$ cat src/rtl/if_fetch_stage.sv
// Instruction-fetch stage: owns the PC, addresses the asynchronous instruction
// memory and captures the fetched word into the IF/ID pipeline register.
module if_fetch_stage #(
  parameter int                 ADDR_W    = 32,
  parameter int                 INSTR_W   = 32,
  parameter logic [ADDR_W-1:0]  RESET_PC  = '0,
  parameter logic [INSTR_W-1:0] NOP_INSTR = '0,
  parameter int                 CNT_W     = 32
) (
  input  logic               clk,
  input  logic               rst,
  input  logic               stall,
  input  logic               branch_taken,
  input  logic [ADDR_W-1:0]  branch_target,
  output logic [ADDR_W-1:0]  imem_addr,
  input  logic [INSTR_W-1:0] imem_rdata,
  output logic [ADDR_W-1:0]  if_id_pc,
  output logic [ADDR_W-1:0]  if_id_pc_plus4,
  output logic [INSTR_W-1:0] if_id_instr,
  output logic               if_id_valid,
  output logic [CNT_W-1:0]   fetch_count
);

  logic [ADDR_W-1:0]  pc_q, pc_d;
  logic [ADDR_W-1:0]  id_pc_q, id_pc_d;
  logic [ADDR_W-1:0]  id_pc4_q, id_pc4_d;
  logic [INSTR_W-1:0] id_instr_q, id_instr_d;
  logic               id_valid_q, id_valid_d;
  logic [CNT_W-1:0]   cnt_q, cnt_d;

  logic [ADDR_W-1:0]  pc_plus4;
  logic [ADDR_W-1:0]  target_aligned;
  logic               cnt_full;

  // Wraps modulo 2^ADDR_W by construction of the sized add.
  assign pc_plus4       = pc_q + ADDR_W'(4);
  assign target_aligned = {branch_target[ADDR_W-1:2], 2'b00};
  assign cnt_full       = &cnt_q;

  // Priority: branch redirect (flush) beats stall, which beats normal fetch.
  always_comb begin
    pc_d       = pc_q;
    id_pc_d    = id_pc_q;
    id_pc4_d   = id_pc4_q;
    id_instr_d = id_instr_q;
    id_valid_d = id_valid_q;
    cnt_d      = cnt_q;
    if (branch_taken) begin
      pc_d       = target_aligned;
      id_pc_d    = '0;
      id_pc4_d   = '0;
      id_instr_d = NOP_INSTR;
      id_valid_d = 1'b0;
    end else if (!stall) begin
      pc_d       = pc_plus4;
      id_pc_d    = pc_q;
      id_pc4_d   = pc_plus4;
      id_instr_d = imem_rdata;
      id_valid_d = 1'b1;
      if (!cnt_full) begin
        cnt_d = cnt_q + CNT_W'(1);
      end
    end
  end

  always_ff @(posedge clk) begin
    if (rst) begin
      pc_q       <= RESET_PC;
      id_pc_q    <= '0;
      id_pc4_q   <= '0;
      id_instr_q <= NOP_INSTR;
      id_valid_q <= 1'b0;
      cnt_q      <= '0;
    end else begin
      pc_q       <= pc_d;
      id_pc_q    <= id_pc_d;
      id_pc4_q   <= id_pc4_d;
      id_instr_q <= id_instr_d;
      id_valid_q <= id_valid_d;
      cnt_q      <= cnt_d;
    end
  end

  assign imem_addr      = pc_q;
  assign if_id_pc       = id_pc_q;
  assign if_id_pc_plus4 = id_pc4_q;
  assign if_id_instr    = id_instr_q;
  assign if_id_valid    = id_valid_q;
  assign fetch_count    = cnt_q;

endmodule

$ cat config.mk
export PLATFORM = asap7
export DESIGN_NAME = if_fetch_stage
export DESIGN_NICKNAME = d
export VERILOG_FILES = /design/src/rtl/if_fetch_stage.sv
export SDC_FILE = /design/constraint.sdc
export NUM_CORES = 1
export LEC_CHECK = 0
export BUFFER_PORTS_ARGS = -buffer_cell BUFx2_ASAP7_75t_R
export CAP_MARGIN = 10
export CELL_PAD_IN_SITES_DETAIL_PLACEMENT = 1
export CELL_PAD_IN_SITES_GLOBAL_PLACEMENT = 2
export CORE_MARGIN = 1
export CORE_UTILIZATION = 36
export CORNER = WC
export DETAILED_ROUTE_END_ITERATION = 12
export PLACE_DENSITY_LB_ADDON = 0.1
export RECOVER_POWER = 50
export SLEW_MARGIN = 30
export SYNTH_ARGS = -nofsm -noshare
export SYNTH_HDL_FRONTEND = slang
export SYNTH_SLANG_ARGS = --single-unit
export TNS_END_PERCENT = 50
$ cat constraint.sdc
# times in ps, capacitances in fF
create_clock -name clk -period 1120 [get_ports clk]
set_input_delay 56 -clock clk [delete_from_list [all_inputs] [get_ports clk]]
set_output_delay 56 -clock clk [all_outputs]
set_load 2 [all_outputs]
Word level (Yosys, flattened, before mapping)

Index checks and enable logic that the tools add are counted.

Bits in registers: 161
Output and inout port bits: 161
Word-level logic and storage cells: 18

Add/sub/neg operators: 2
Equality and inequality tests: 1
Muxes and demuxes: 2
Bitwise logic cells: 3
Reduce and logical (&&, ||, !) cells: 3

Operators with widths:

| operator                                      | number |
|---|---|
| two-way mux 32 bit                            | 2 |
| adder 32 x 1 -> 32 bit, second input constant | 1 |
| adder 32 x 3 -> 32 bit, second input constant | 1 |
| AND reduction 32 bit                          | 1 |
| NOT 1 bit                                     | 3 |
| AND reduction 3 bit                           | 1 |
| != test 2 x 1 -> 1 bit, second input constant | 1 |
| OR reduction 2 bit                            | 1 |

Logic depth before layout (Yosys ltp)

Gate-level depths: netlist (run 1).

Word-level depth: 3
Depth in mapped cells: 8

Worst setup path before layout (run 1)

OpenSTA, ideal clock, no wires.

Path kind: register to register
From: reg pc_q[2] (netlist: imem_addr[2])
To: reg pc_q[18] (netlist: imem_addr[18])
Library setup time: 27.3 ps
Arrival: 475.6 ps
Data required time: 1092.7 ps
Path slack: 617.1 ps
Stages on the path, launching flop included: 9
Path buffers: 3
Clock period less this slack: 502.9 ps
Cells stage by stage: DFFHQNx1 -> OR5x1 -> BUFx3 -> OR4x1 -> BUFx3 -> OR3x1 -> NAND3x1 -> OA211x2 -> BUFx3

Word-level cells in the longest chain between the ends: 3

Ends and longest elaborated chain:

| item                   | RTL line | source |
|---|---|---|
| from (decl)            | 24       | `logic [ADDR_W-1:0] pc_q, pc_d;` |
| from (signal assigned) | 75       | `pc_q <= pc_d;` |
| adder 32 x 3 -> 32 bit | 36       | `assign pc_plus4 = pc_q + ADDR_W'(4);` |
| two-way mux 32 bit     | 54       | `end else if (!stall) begin` |
| two-way mux 32 bit     | 48       | `if (branch_taken) begin` |

No other way between the ends. The select of a mux whose other input is x is not followed.
A chain may end at the register's enable or synchronous reset.

Final worst setup path (run 1)

From: in stall
To: reg pc_q[22] (netlist: imem_addr[22])

Word-level cells in the longest chain between the ends: 1

Ends and longest elaborated chain:

| item                             | RTL line | source |
|---|---|---|
| from (decl)                      | 12       | `input logic stall,` |
| != test 2 x 1 -> 1 bit (no line) | --       |  |

No other way between the ends.

==> results of run 1 <==
-- per-layer routing --
layer	global-route usage, %	up-vias	part of all wire [%]
M4	2.67	134	6.0
M2	21.5	4669	45
M6	0	0	0
M1	-	3478	-
M7	0	-	0
M3	16.3	400	45
M5	2.82	0	3.7
-- stage by stage --
step | setup slack, ps | hold slack [ps] | utilization (%) | instance area, um2
2_1_floorplan | 617 | 67.1 | - | 117
3_3_place_gp | 554 | 85.3 | 39.5 | 127
6_report | 428 | 9.00 | 42.4 | 136
4_1_cts | 549 | 1.30 | 42.0 | 134
5_1_grt | 395 | 0.0345 | 42.4 | 136
3_5_place_dp | 552 | 85.0 | 39.7 | 127
-- logic make-up (layout without fill, tap and decap cells) --
logic type	Yosys count	after routing	share of synthesized area (%)
flops	155	155	38.6
buf+inv	315	485	15.8
xor+xnor	16	16	2.19
simple gates	294	294	23.6
other cells	1	6	0.0374
compound gates	201	201	19.7
-- critical path, stage by stage --
cell,delay [ps]
BUFx2,19
BUFx2,58
BUFx2,115
BUFx2,143
INVx1,117
BUFx2,105
AND4x1,47
OR3x1,48
AOI21x1,19
BUFx2,34
-- synthesized netlist by cell type (all sizes together), types with 22 or more instances --
cell / count / area, um2
INV: 165 / 7.22
AND2: 37 / 3.24
OR2: 42 / 3.67
OA21: 33 / 3.37
NAND2: 52 / 4.55
AO21: 44 / 3.85
OR4: 22 / 2.25
DFFHQN: 155 / 45.2
NOR2: 24 / 2.10
OR3: 38 / 3.32
OA211: 79 / 9.21
AND3: 41 / 3.59
BUF: 150 / 11.3
-- registers in the layout, indices dropped and copies added (netlist names) --
| name | count |
|---|---|
| fetch_count | 32 |
| if_id_instr | 32 |
| if_id_pc | 30 |
| if_id_pc_plus4 | 30 |
| if_id_valid | 1 |
| imem_addr | 30 |
-- cell type report --
type	count	area, um2	share of cell area (%)
multi-input cells	511	53.3	39.2
flip-flops and latches	155	45.2	33.3
repair buffers	292	21.3	15.7
inverters	165	7.23	5.32
clock buffers	28	4.74	3.49
well taps	132	3.85	2.83
tie cells	6	0.262	0.193
-- final timing paths --
check	startpoint	to	slack [ps]	cells after the start
hold reg to reg	fetch_count[9]	fetch_count[9]	84	1
hold / removal	branch_taken	imem_addr[19]	9	3
setup reg to reg	imem_addr[2]	imem_addr[31]	549	5
setup / recovery	stall	imem_addr[22]	428	10
-- power groups by stage --
stage / Combinational [mW] / Sequential, mW / Clock, mW
after global routing: 0.0423 / 0.139 / 0.119
final: 0.0398 / 0.139 / 0.112
after detailed placement: 0.0377 / 0.143 / 0
after floorplan: 0.0309 / 0.142 / 0
after CTS: 0.0395 / 0.139 / 0.114
after global placement: 0.0373 / 0.143 / 0
-- what timing repair did --
| item | CTS | global route |
|---|---|---|
| hold buffers | 35 | 25 |
| endpoints found under the hold margin | 25 | 27 |
| setup endpoints to repair | 0 | 0 |
==> out/results.tsv, run 1 <==
stage	metric	value	unit
yosys	synth_cells	982	
floorplan	die_y	20.0	um
floorplan	ios	229	
floorplan	fp.dieW	20.0	um
worst_setup_path	worstPathMaxFanout	34	
power	p_total	0.290	mW
clocking	clk_transition_reported_paths	23	ps
power	p_int	0.220	mW
cells_and_area	finalNetCount	1216	
cells_and_area	area_growth	16.1	%
power	p_per_area	2140	mW/mm2
yosys	syn_area_per_cell	0.119	um2
global_routing	grt_usage	8.83	%
cells_and_area	fillers	2168	
routing	wl_per_cell	2.27	um
routing	vias	8681	
global_routing	grt_pass1_vias	8360	
timing	timing.final.max_slew_violations	0	
routing	via_per_inst	6.73	
routing	dr.pass1.iters	4	
power	switching_share	23.7	%
power	power.switching	0.0687	mW
routing	wl_m4	175	um
routing	drc	0	
power	max-vdd-ir-drop	0.000854	V
timing	layout_min_cycle_time	692	ps
timing	max_slew_margin	11.4	%
worst_setup_path	critPathKind	in -> reg	
power	clockPowerShare	38.4	%
cells_and_area	drive_gt1_share	46.3	%
yosys	synth_cell_types	33	
power	combPwrFrac	13.7	%
floorplan	die_area	401	um2
cells_and_area	fin_cells	1289	
routing	m3_length	1320	um
timing	tns	0	ps
placement	dp_hpwl	2070	um
flow_run	cap_violations	0	
yosys	yosysWarnings	1	
placement	io_buffer_count	220	
cells_and_area	final_common_cell	BUFx2	
timing	hold_viol_final	0	
clocking	tritoncts	built	
floorplan	fp-row-count	66	
placement	gp_congestion	0.539	
power	p_seq_share	47.8	%
clocking	cts_buffers	17	
global_routing	grt_pass1_wl	4500	um
power	p_leak	1760	nW
placement	placed_cells	1199	
clocking	cts_root_buf	BUFx4	
timing	worst_pin_slew	284	ps
clocking	cts_setup_buffers	0	
clocking	cts_resized	0	
clocking	cts.sinks	155	
routing	totalWireLength	2920	um
floorplan	initial_core_util	36.5	%
routing	wl_m2	1330	um
yosys	ys_seq_area_share	38.6	%
yosys	synthArstFlopShare	0	%
clocking	htreeDepth	4	
routing	ant_nets	0	
timing	max_freq	1.44	GHz
routing	first_iter_violations	189	
worst_setup_path	startpoint_type	input pin	
cells_and_area	antenna_cells	0	
worst_setup_path	cp.required	1217	ps
global_routing	grt_overflow	0	
timing	setup_viol	0	
status	outcome	completed	
yosys	ys_seq_elements	155	
floorplan	core_area	320	um2
timing	rsz0062_at_grt	no	
cells_and_area	mostFrequentLayoutCells	295 x BUFx2, 164 x INVx1, 155 x DFFHQNx1	
timing	finClkSkew	8.76	ps
clocking	cts.path.max_buffers	2	
global_routing	grt_max_degree	77	
worst_setup_path	critPathArrivalTime	789	ps
yosys	ys.flop_type	DFFHQNx1	
timing	post-route-period-util	61.8	%
hold_path	hp-class	in -> reg	
worst_setup_path	endpoint_kind	flip-flop	
clocking	insertion_delay	126	ps
yosys	syn-cell-area	117	um2
Power figures use the tool's default switching activity.
==> run 2: changes to the inputs <==
--- a/config.mk
+++ b/config.mk
@@ -10,7 +10,7 @@
 export CELL_PAD_IN_SITES_DETAIL_PLACEMENT = 1
 export CELL_PAD_IN_SITES_GLOBAL_PLACEMENT = 2
 export CORE_MARGIN = 1
-export CORE_UTILIZATION = 36
+export CORE_UTILIZATION = 34
 export CORNER = WC
 export DETAILED_ROUTE_END_ITERATION = 12
 export PLACE_DENSITY_LB_ADDON = 0.1
==> constraint.sdc (replaced) <==
# times in ps, capacitances in fF
create_clock -name clk -period 720 [get_ports clk]
set_input_delay 36 -clock clk [delete_from_list [all_inputs] [get_ports clk]]
set_output_delay 36 -clock clk [all_outputs]
set_load 2 [all_outputs]
==> run 2 against run 1 <==
  * Sequential cell count is the same
  * Routed wire length grew 2.6%
  * Die area increased by 5.3%
  * Design area up 3.6%
  * Clock power rose by 81%
  * Critical path depth fell by 4
  * Count of clock-buffer cells in the layout increased by 2
  * Total power is 67% higher
  * Clock skew up 0.069 ps
  * Non-clock buffer count rose by 42
  * Cell count grew 3.8%
  * Utilization is 1.0 points lower
==> out/results.tsv, run 2 (same netlist as run 1, synthesis figures left out) <==
stage	metric	value	unit
status	outcome	completed	
hold_path	worstHoldPathCells	3	
cells_and_area	post-route-util	41.4	%
timing	worst_pin_slew	273	ps
worst_setup_path	cp.required	838	ps
floorplan	die_area	423	um2
floorplan	die_y	20.6	um
timing	layout_min_cycle_time	571	ps
worst_setup_path	endpoint_kind	flip-flop	
cells_and_area	antenna_cells	0	
worst_setup_path	worstPathMaxFanout	12	
power	p_leak	1850	nW
timing	whs	4.90	ps
hold_path	hp-class	in -> reg	
cells_and_area	drive_gt1_share	48.3	%
clocking	htreeDepth	4	
worst_setup_path	rr_worst_depth	6	
global_routing	grt_max_degree	73	
timing	hold_viol_final	0	
routing	totalWireLength	3000	um
worst_setup_path	reg2reg_from	imem_addr[2]	
routing	wl_per_cell	2.24	um
global_routing	grt_pass1_wl	4630	um
clocking	insertion_delay	127	ps
cells_and_area	final_common_cell	BUFx2	
floorplan	initial_core_util	34.4	%
timing	max_freq	1.75	GHz
cells_and_area	finalNetCount	1258	
worst_setup_path	reg2reg_slack	149	ps
timing	post-route-period-util	79.3	%
cells_and_area	mostFrequentLayoutCells	331 x BUFx2, 164 x INVx1, 155 x DFFHQNx1	
clocking	clk_transition_reported_paths	26	ps
clocking	cts_resized	0	
power	p_per_area	3440	mW/mm2
timing	finClkSkew	8.83	ps
routing	first_iter_violations	188	
clocking	cts_root_buf	BUFx4	
placement	io_buffer_count	220	
routing	vias	8918	
global_routing	grt_overflow	0	
timing	setup_viol	0	
floorplan	ios	229	
worst_setup_path	r2r_end	imem_addr[21]	
placement	placed_cells	1210	
routing	via_per_inst	6.67	
hold_path	holdPathEnd	imem_addr[8]	
floorplan	core_area	340	um2
clocking	cts.path.max_buffers	2	
routing	drc	0	
global_routing	grt_pass1_vias	8509	
floorplan	fp.dieW	20.6	um
floorplan	fp-row-count	68	
cells_and_area	fin_cells	1338	
timing	rsz0062_at_grt	no	
global_routing	grt_usage	8.56	%
timing	max_slew_margin	14.8	%
clocking	tritoncts	built	
hold_path	hp-start	branch_taken	
worst_setup_path	startpoint_type	flip-flop	
worst_setup_path	critPathArrivalTime	689	ps
routing	ant_nets	0	
worst_setup_path	critPathKind	reg -> reg	
cells_and_area	fillers	2248	
timing	tns	0	ps
cells_and_area	area_growth	20.2	%
power	max-vdd-ir-drop	0.00146	V
placement	dp_hpwl	2180	um
flow_run	cap_violations	0	
clocking	cts_buffers	17	
placement	gp_congestion	0.540	
timing	timing.final.max_slew_violations	0	
clocking	cts.sinks	155	
routing	dr.pass1.iters	4	
[run 2: worst max path at each step]
stage,start,end,slack (ps),cells past startpoint
6_report,imem_addr[2],imem_addr[21],149,6
4_1_cts,imem_addr[2],imem_addr[21],145,6
3_3_place_gp,imem_addr[2],imem_addr[31],147,5
5_1_grt,imem_addr[2],imem_addr[21],128,6
2_1_floorplan,imem_addr[2],imem_addr[18],217,8
3_5_place_dp,imem_addr[2],imem_addr[31],153,5
[run 2: through the flow]
stage	total power [mW]	setup WS, ps	area [um2]
2_1_floorplan	0.267	217	117
3_3_place_gp	0.280	147	127
3_5_place_dp	0.281	153	128
4_1_cts	0.489	145	141
5_1_grt	0.499	128	141
6_report	0.483	149	141
[run 2: area by class of cell]
cell class	count	area (um2)	area share [%]
Multi-Input combinational cell	511	53.3	37.9
Sequential cell	155	45.2	32.1
Timing Repair Buffer	334	25.0	17.7
Inverter	165	7.23	5.14
Clock buffer	30	5.70	4.05
Tap cell	136	3.97	2.82
Tie cell	6	0.262	0.186
Clock inverter	1	0.0729	0.0518
[run 2: routing by layer]
layer	global-route usage, %	vias up	wire length (um)
M1	-	3565	-
M2	21.0	4844	1400
M3	16.0	386	1350
M4	2.59	123	167
M5	2.32	0	86
M6	0	0	0
M7	0	-	0
[run 2: critical path: stages (launching register included)]
cell and delay (ps):
DFFHQNx1 111, OR5x1 131, OR3x1 119, OR3x1 79, AO21x1 42, AO32x1 47
BUFx2 30
[run 2: what timing repair did]
action,in CTS,in global routing
hold buffers,96,1
hold endpoints to repair,64,1
setup buffers,0,0
[run 2: power by group]
group	switching, mW	internal (mW)	leakage (nW)
sequential	0.00620	0.209	408
clock	0.0765	0.126	116
combinational	0.0303	0.0334	1320
==> run 3: changes to the inputs <==
--- a/config.mk
+++ b/config.mk
@@ -10,7 +10,7 @@
 export CELL_PAD_IN_SITES_DETAIL_PLACEMENT = 1
 export CELL_PAD_IN_SITES_GLOBAL_PLACEMENT = 2
 export CORE_MARGIN = 1
-export CORE_UTILIZATION = 34
+export CORE_UTILIZATION = 30
 export CORNER = WC
 export DETAILED_ROUTE_END_ITERATION = 12
 export PLACE_DENSITY_LB_ADDON = 0.1
==> constraint.sdc (replaced) <==
# times in ps, capacitances in fF
create_clock -name clk -period 515 [get_ports clk]
set_input_delay 25.75 -clock clk [delete_from_list [all_inputs] [get_ports clk]]
set_output_delay 25.75 -clock clk [all_outputs]
set_load 2 [all_outputs]
==> run 3 against run 2 <==
  * The flow now finishes with violations (max-slew violations)
  * Sequential cell count unchanged
  * Cell count increased by 7.5%
  * Via count increased by 4.3%
  * First-iteration DRC count decreased by 24%
  * Clock power increased by 55%
  * Design area increased by 5.6%
  * Register-to-register slack got worse by 130 ps
  * Clock skew decreased by 0.48 ps
  * Utilization decreased by 2.6 points
  * Combinational power increased by 57%
==> out/results.tsv, run 3 (same netlist as run 1, synthesis figures left out) <==
stage	metric	value	unit
routing	first_iter_violations	143	
global_routing	grt_overflow	0	
placement	gp_congestion	0.540	
cells_and_area	antenna_cells	0	
clocking	cts_buffers	17	
power	max-vdd-ir-drop	0.00243	V
floorplan	initial_core_util	30.6	%
clocking	clk_transition_reported_paths	24	ps
global_routing	grt_max_degree	86	
worst_setup_path	rr_worst_depth	8	
clocking	cts_setup_buffers	0	
floorplan	fp.dieW	21.8	um
routing	dr.pass1.iters	4	
routing	via_per_inst	6.47	
worst_setup_path	startpoint_type	flip-flop	
cells_and_area	area_growth	26.9	%
timing	max_freq	2.00	GHz
floorplan	die_area	473	um2
global_routing	grt_pass1_wl	5090	um
power	p_leak	1980	nW
worst_setup_path	crit_slowest_cell	OR5x1	
timing	worst_pin_slew	419	ps
timing	finClkSkew	8.35	ps
clocking	cts_root_buf	BUFx4	
cells_and_area	drive_gt1_share	52.2	%
worst_setup_path	critPathKind	reg -> reg	
clocking	tritoncts	built	
worst_setup_path	worstPathMaxFanout	6	
worst_setup_path	crit_chain	OR5x1, BUFx2, OR4x1, BUFx2, OAI21x1, AO221x1, OA211x2, BUFx2	
timing	timing.final.max_slew_violations	79	
routing	vias	9303	
worst_setup_path	cp.depth	8	
timing	rsz0062_at_grt	no	
clocking	cts.sinks	155	
clocking	htreeDepth	4	
routing	drc	0	
worst_setup_path	max_stage_delay	88	ps
global_routing	grt_pass1_vias	9166	
hold_path	hp-start	branch_target[22]	
power	p_per_area	4810	mW/mm2
flow_run	cap_violations	0	
worst_setup_path	cp.required	622	ps
hold_path	worstHoldPathCells	6	
routing	wl_per_cell	2.32	um
floorplan	ios	229	
clocking	cts.path.max_buffers	2	
worst_setup_path	crit_top_cell	BUFx2	
cells_and_area	mostFrequentLayoutCells	419 x BUFx2, 162 x INVx1, 155 x DFFHQNx1	
worst_setup_path	reg2reg_slack	14	ps
timing	post-route-period-util	97.3	%
worst_setup_path	path_delay_family	simple AND/OR/NAND/NOR gates	
timing	hold_viol_final	0	
timing	setup_viol	0	
floorplan	core_area	383	um2
clocking	insertion_delay	127	ps
cells_and_area	finalNetCount	1349	
worst_setup_path	r2r_end	imem_addr[24]	
cells_and_area	post-route-util	38.8	%
placement	io_buffer_count	220	
worst_setup_path	endpoint_kind	flip-flop	
worst_setup_path	reg2reg_from	imem_addr[4]	
worst_setup_path	worst-path-buf-inv	3	
hold_path	holdPathEnd	imem_addr[22]	
timing	max_slew_margin	-31.0	%
routing	m3_length	1500	um
floorplan	die_y	21.8	um
floorplan	fp-row-count	72	
placement	dp_hpwl	2360	um
cells_and_area	final_common_cell	BUFx2	
timing	whs	7.74	ps
worst_setup_path	critPathArrivalTime	608	ps
timing	tns	0	ps
timing	layout_min_cycle_time	501	ps
hold_path	hp-class	in -> reg	
routing	wl_m4	206	um
routing	totalWireLength	3340	um
status	violations	max-slew violations	
routing	wl_m2	1540	um
routing	ant_nets	0	
status	outcome	finished, violations left	
global_routing	grt_usage	8.52	%
run 3: cell count changes in the layout (fill, tap and decap cells not counted), sizes merged:
| cell | previous run | this run |
|---|---|---|
| INV | 166 | 169 |
| BUF | 364 | 453 |
run 3: final cells by class:
cell class | instances | area, um2
well taps | 144 | 4.20
multi-input cells | 511 | 53.3
tie cells | 6 | 0.262
clock buffers | 28 | 6.17
fillers | 2475 | 235
repair buffers | 425 | 31.8
flip-flops and latches | 155 | 45.2
inverters | 165 | 7.28
clock inverters | 4 | 0.321
run 3: timing repair:
item,in CTS,in global routing
resized for setup,0,1
endpoints found under the setup margin,0,1
hold buffers,143,5
endpoints found under the hold margin,82,5
run 3: worst register-to-register path: stages, from the launching register on:
cell and delay [ps]:
DFFHQNx1 87, OR5x1 88, BUFx2 46, OR4x1 75, BUFx2 53, OAI21x1 26
AO221x1 41, OA211x2 39, BUFx2 27
run 3: how the worst max path moves through the flow:
stage / start / endpoint / slack [ps]
global route: imem_addr[4] / imem_addr[24] / 0.9
CTS: imem_addr[4] / imem_addr[24] / 8
finish: imem_addr[4] / imem_addr[24] / 14
floorplan: imem_addr[2] / imem_addr[18] / 12
detailed placement: fetch_count[11] / fetch_count[10] / 28
global placement: fetch_count[9] / fetch_count[10] / 34
run 3: stage by stage:
stage / setup WS (ps) / instance area (um2) / total power [mW] / cells
detailed placement: 28.1 / 131 / 0.394 / 1256
floorplan: 12.1 / 117 / 0.373 / 987
CTS: 8.48 / 148 / 0.720 / 1431
global route: 0.879 / 149 / 0.736 / 1438
finish: 14.0 / 149 / 0.714 / 1438
global placement: 34.0 / 131 / 0.394 / 1256
run 3: routing by layer:
layer	global-route usage (%)	part of all wire, %
M2	20.8	46
M3	15.8	45
M4	3.01	6.2
M5	2.08	2.8
M6	0	0
M7	0	0
run 3: power breakdown:
| group | switching, mW | internal (mW) |
|---|---|---|
| clock network | 0.114 | 0.200 |
| registers | 0.00550 | 0.292 |
| logic | 0.0484 | 0.0524 |
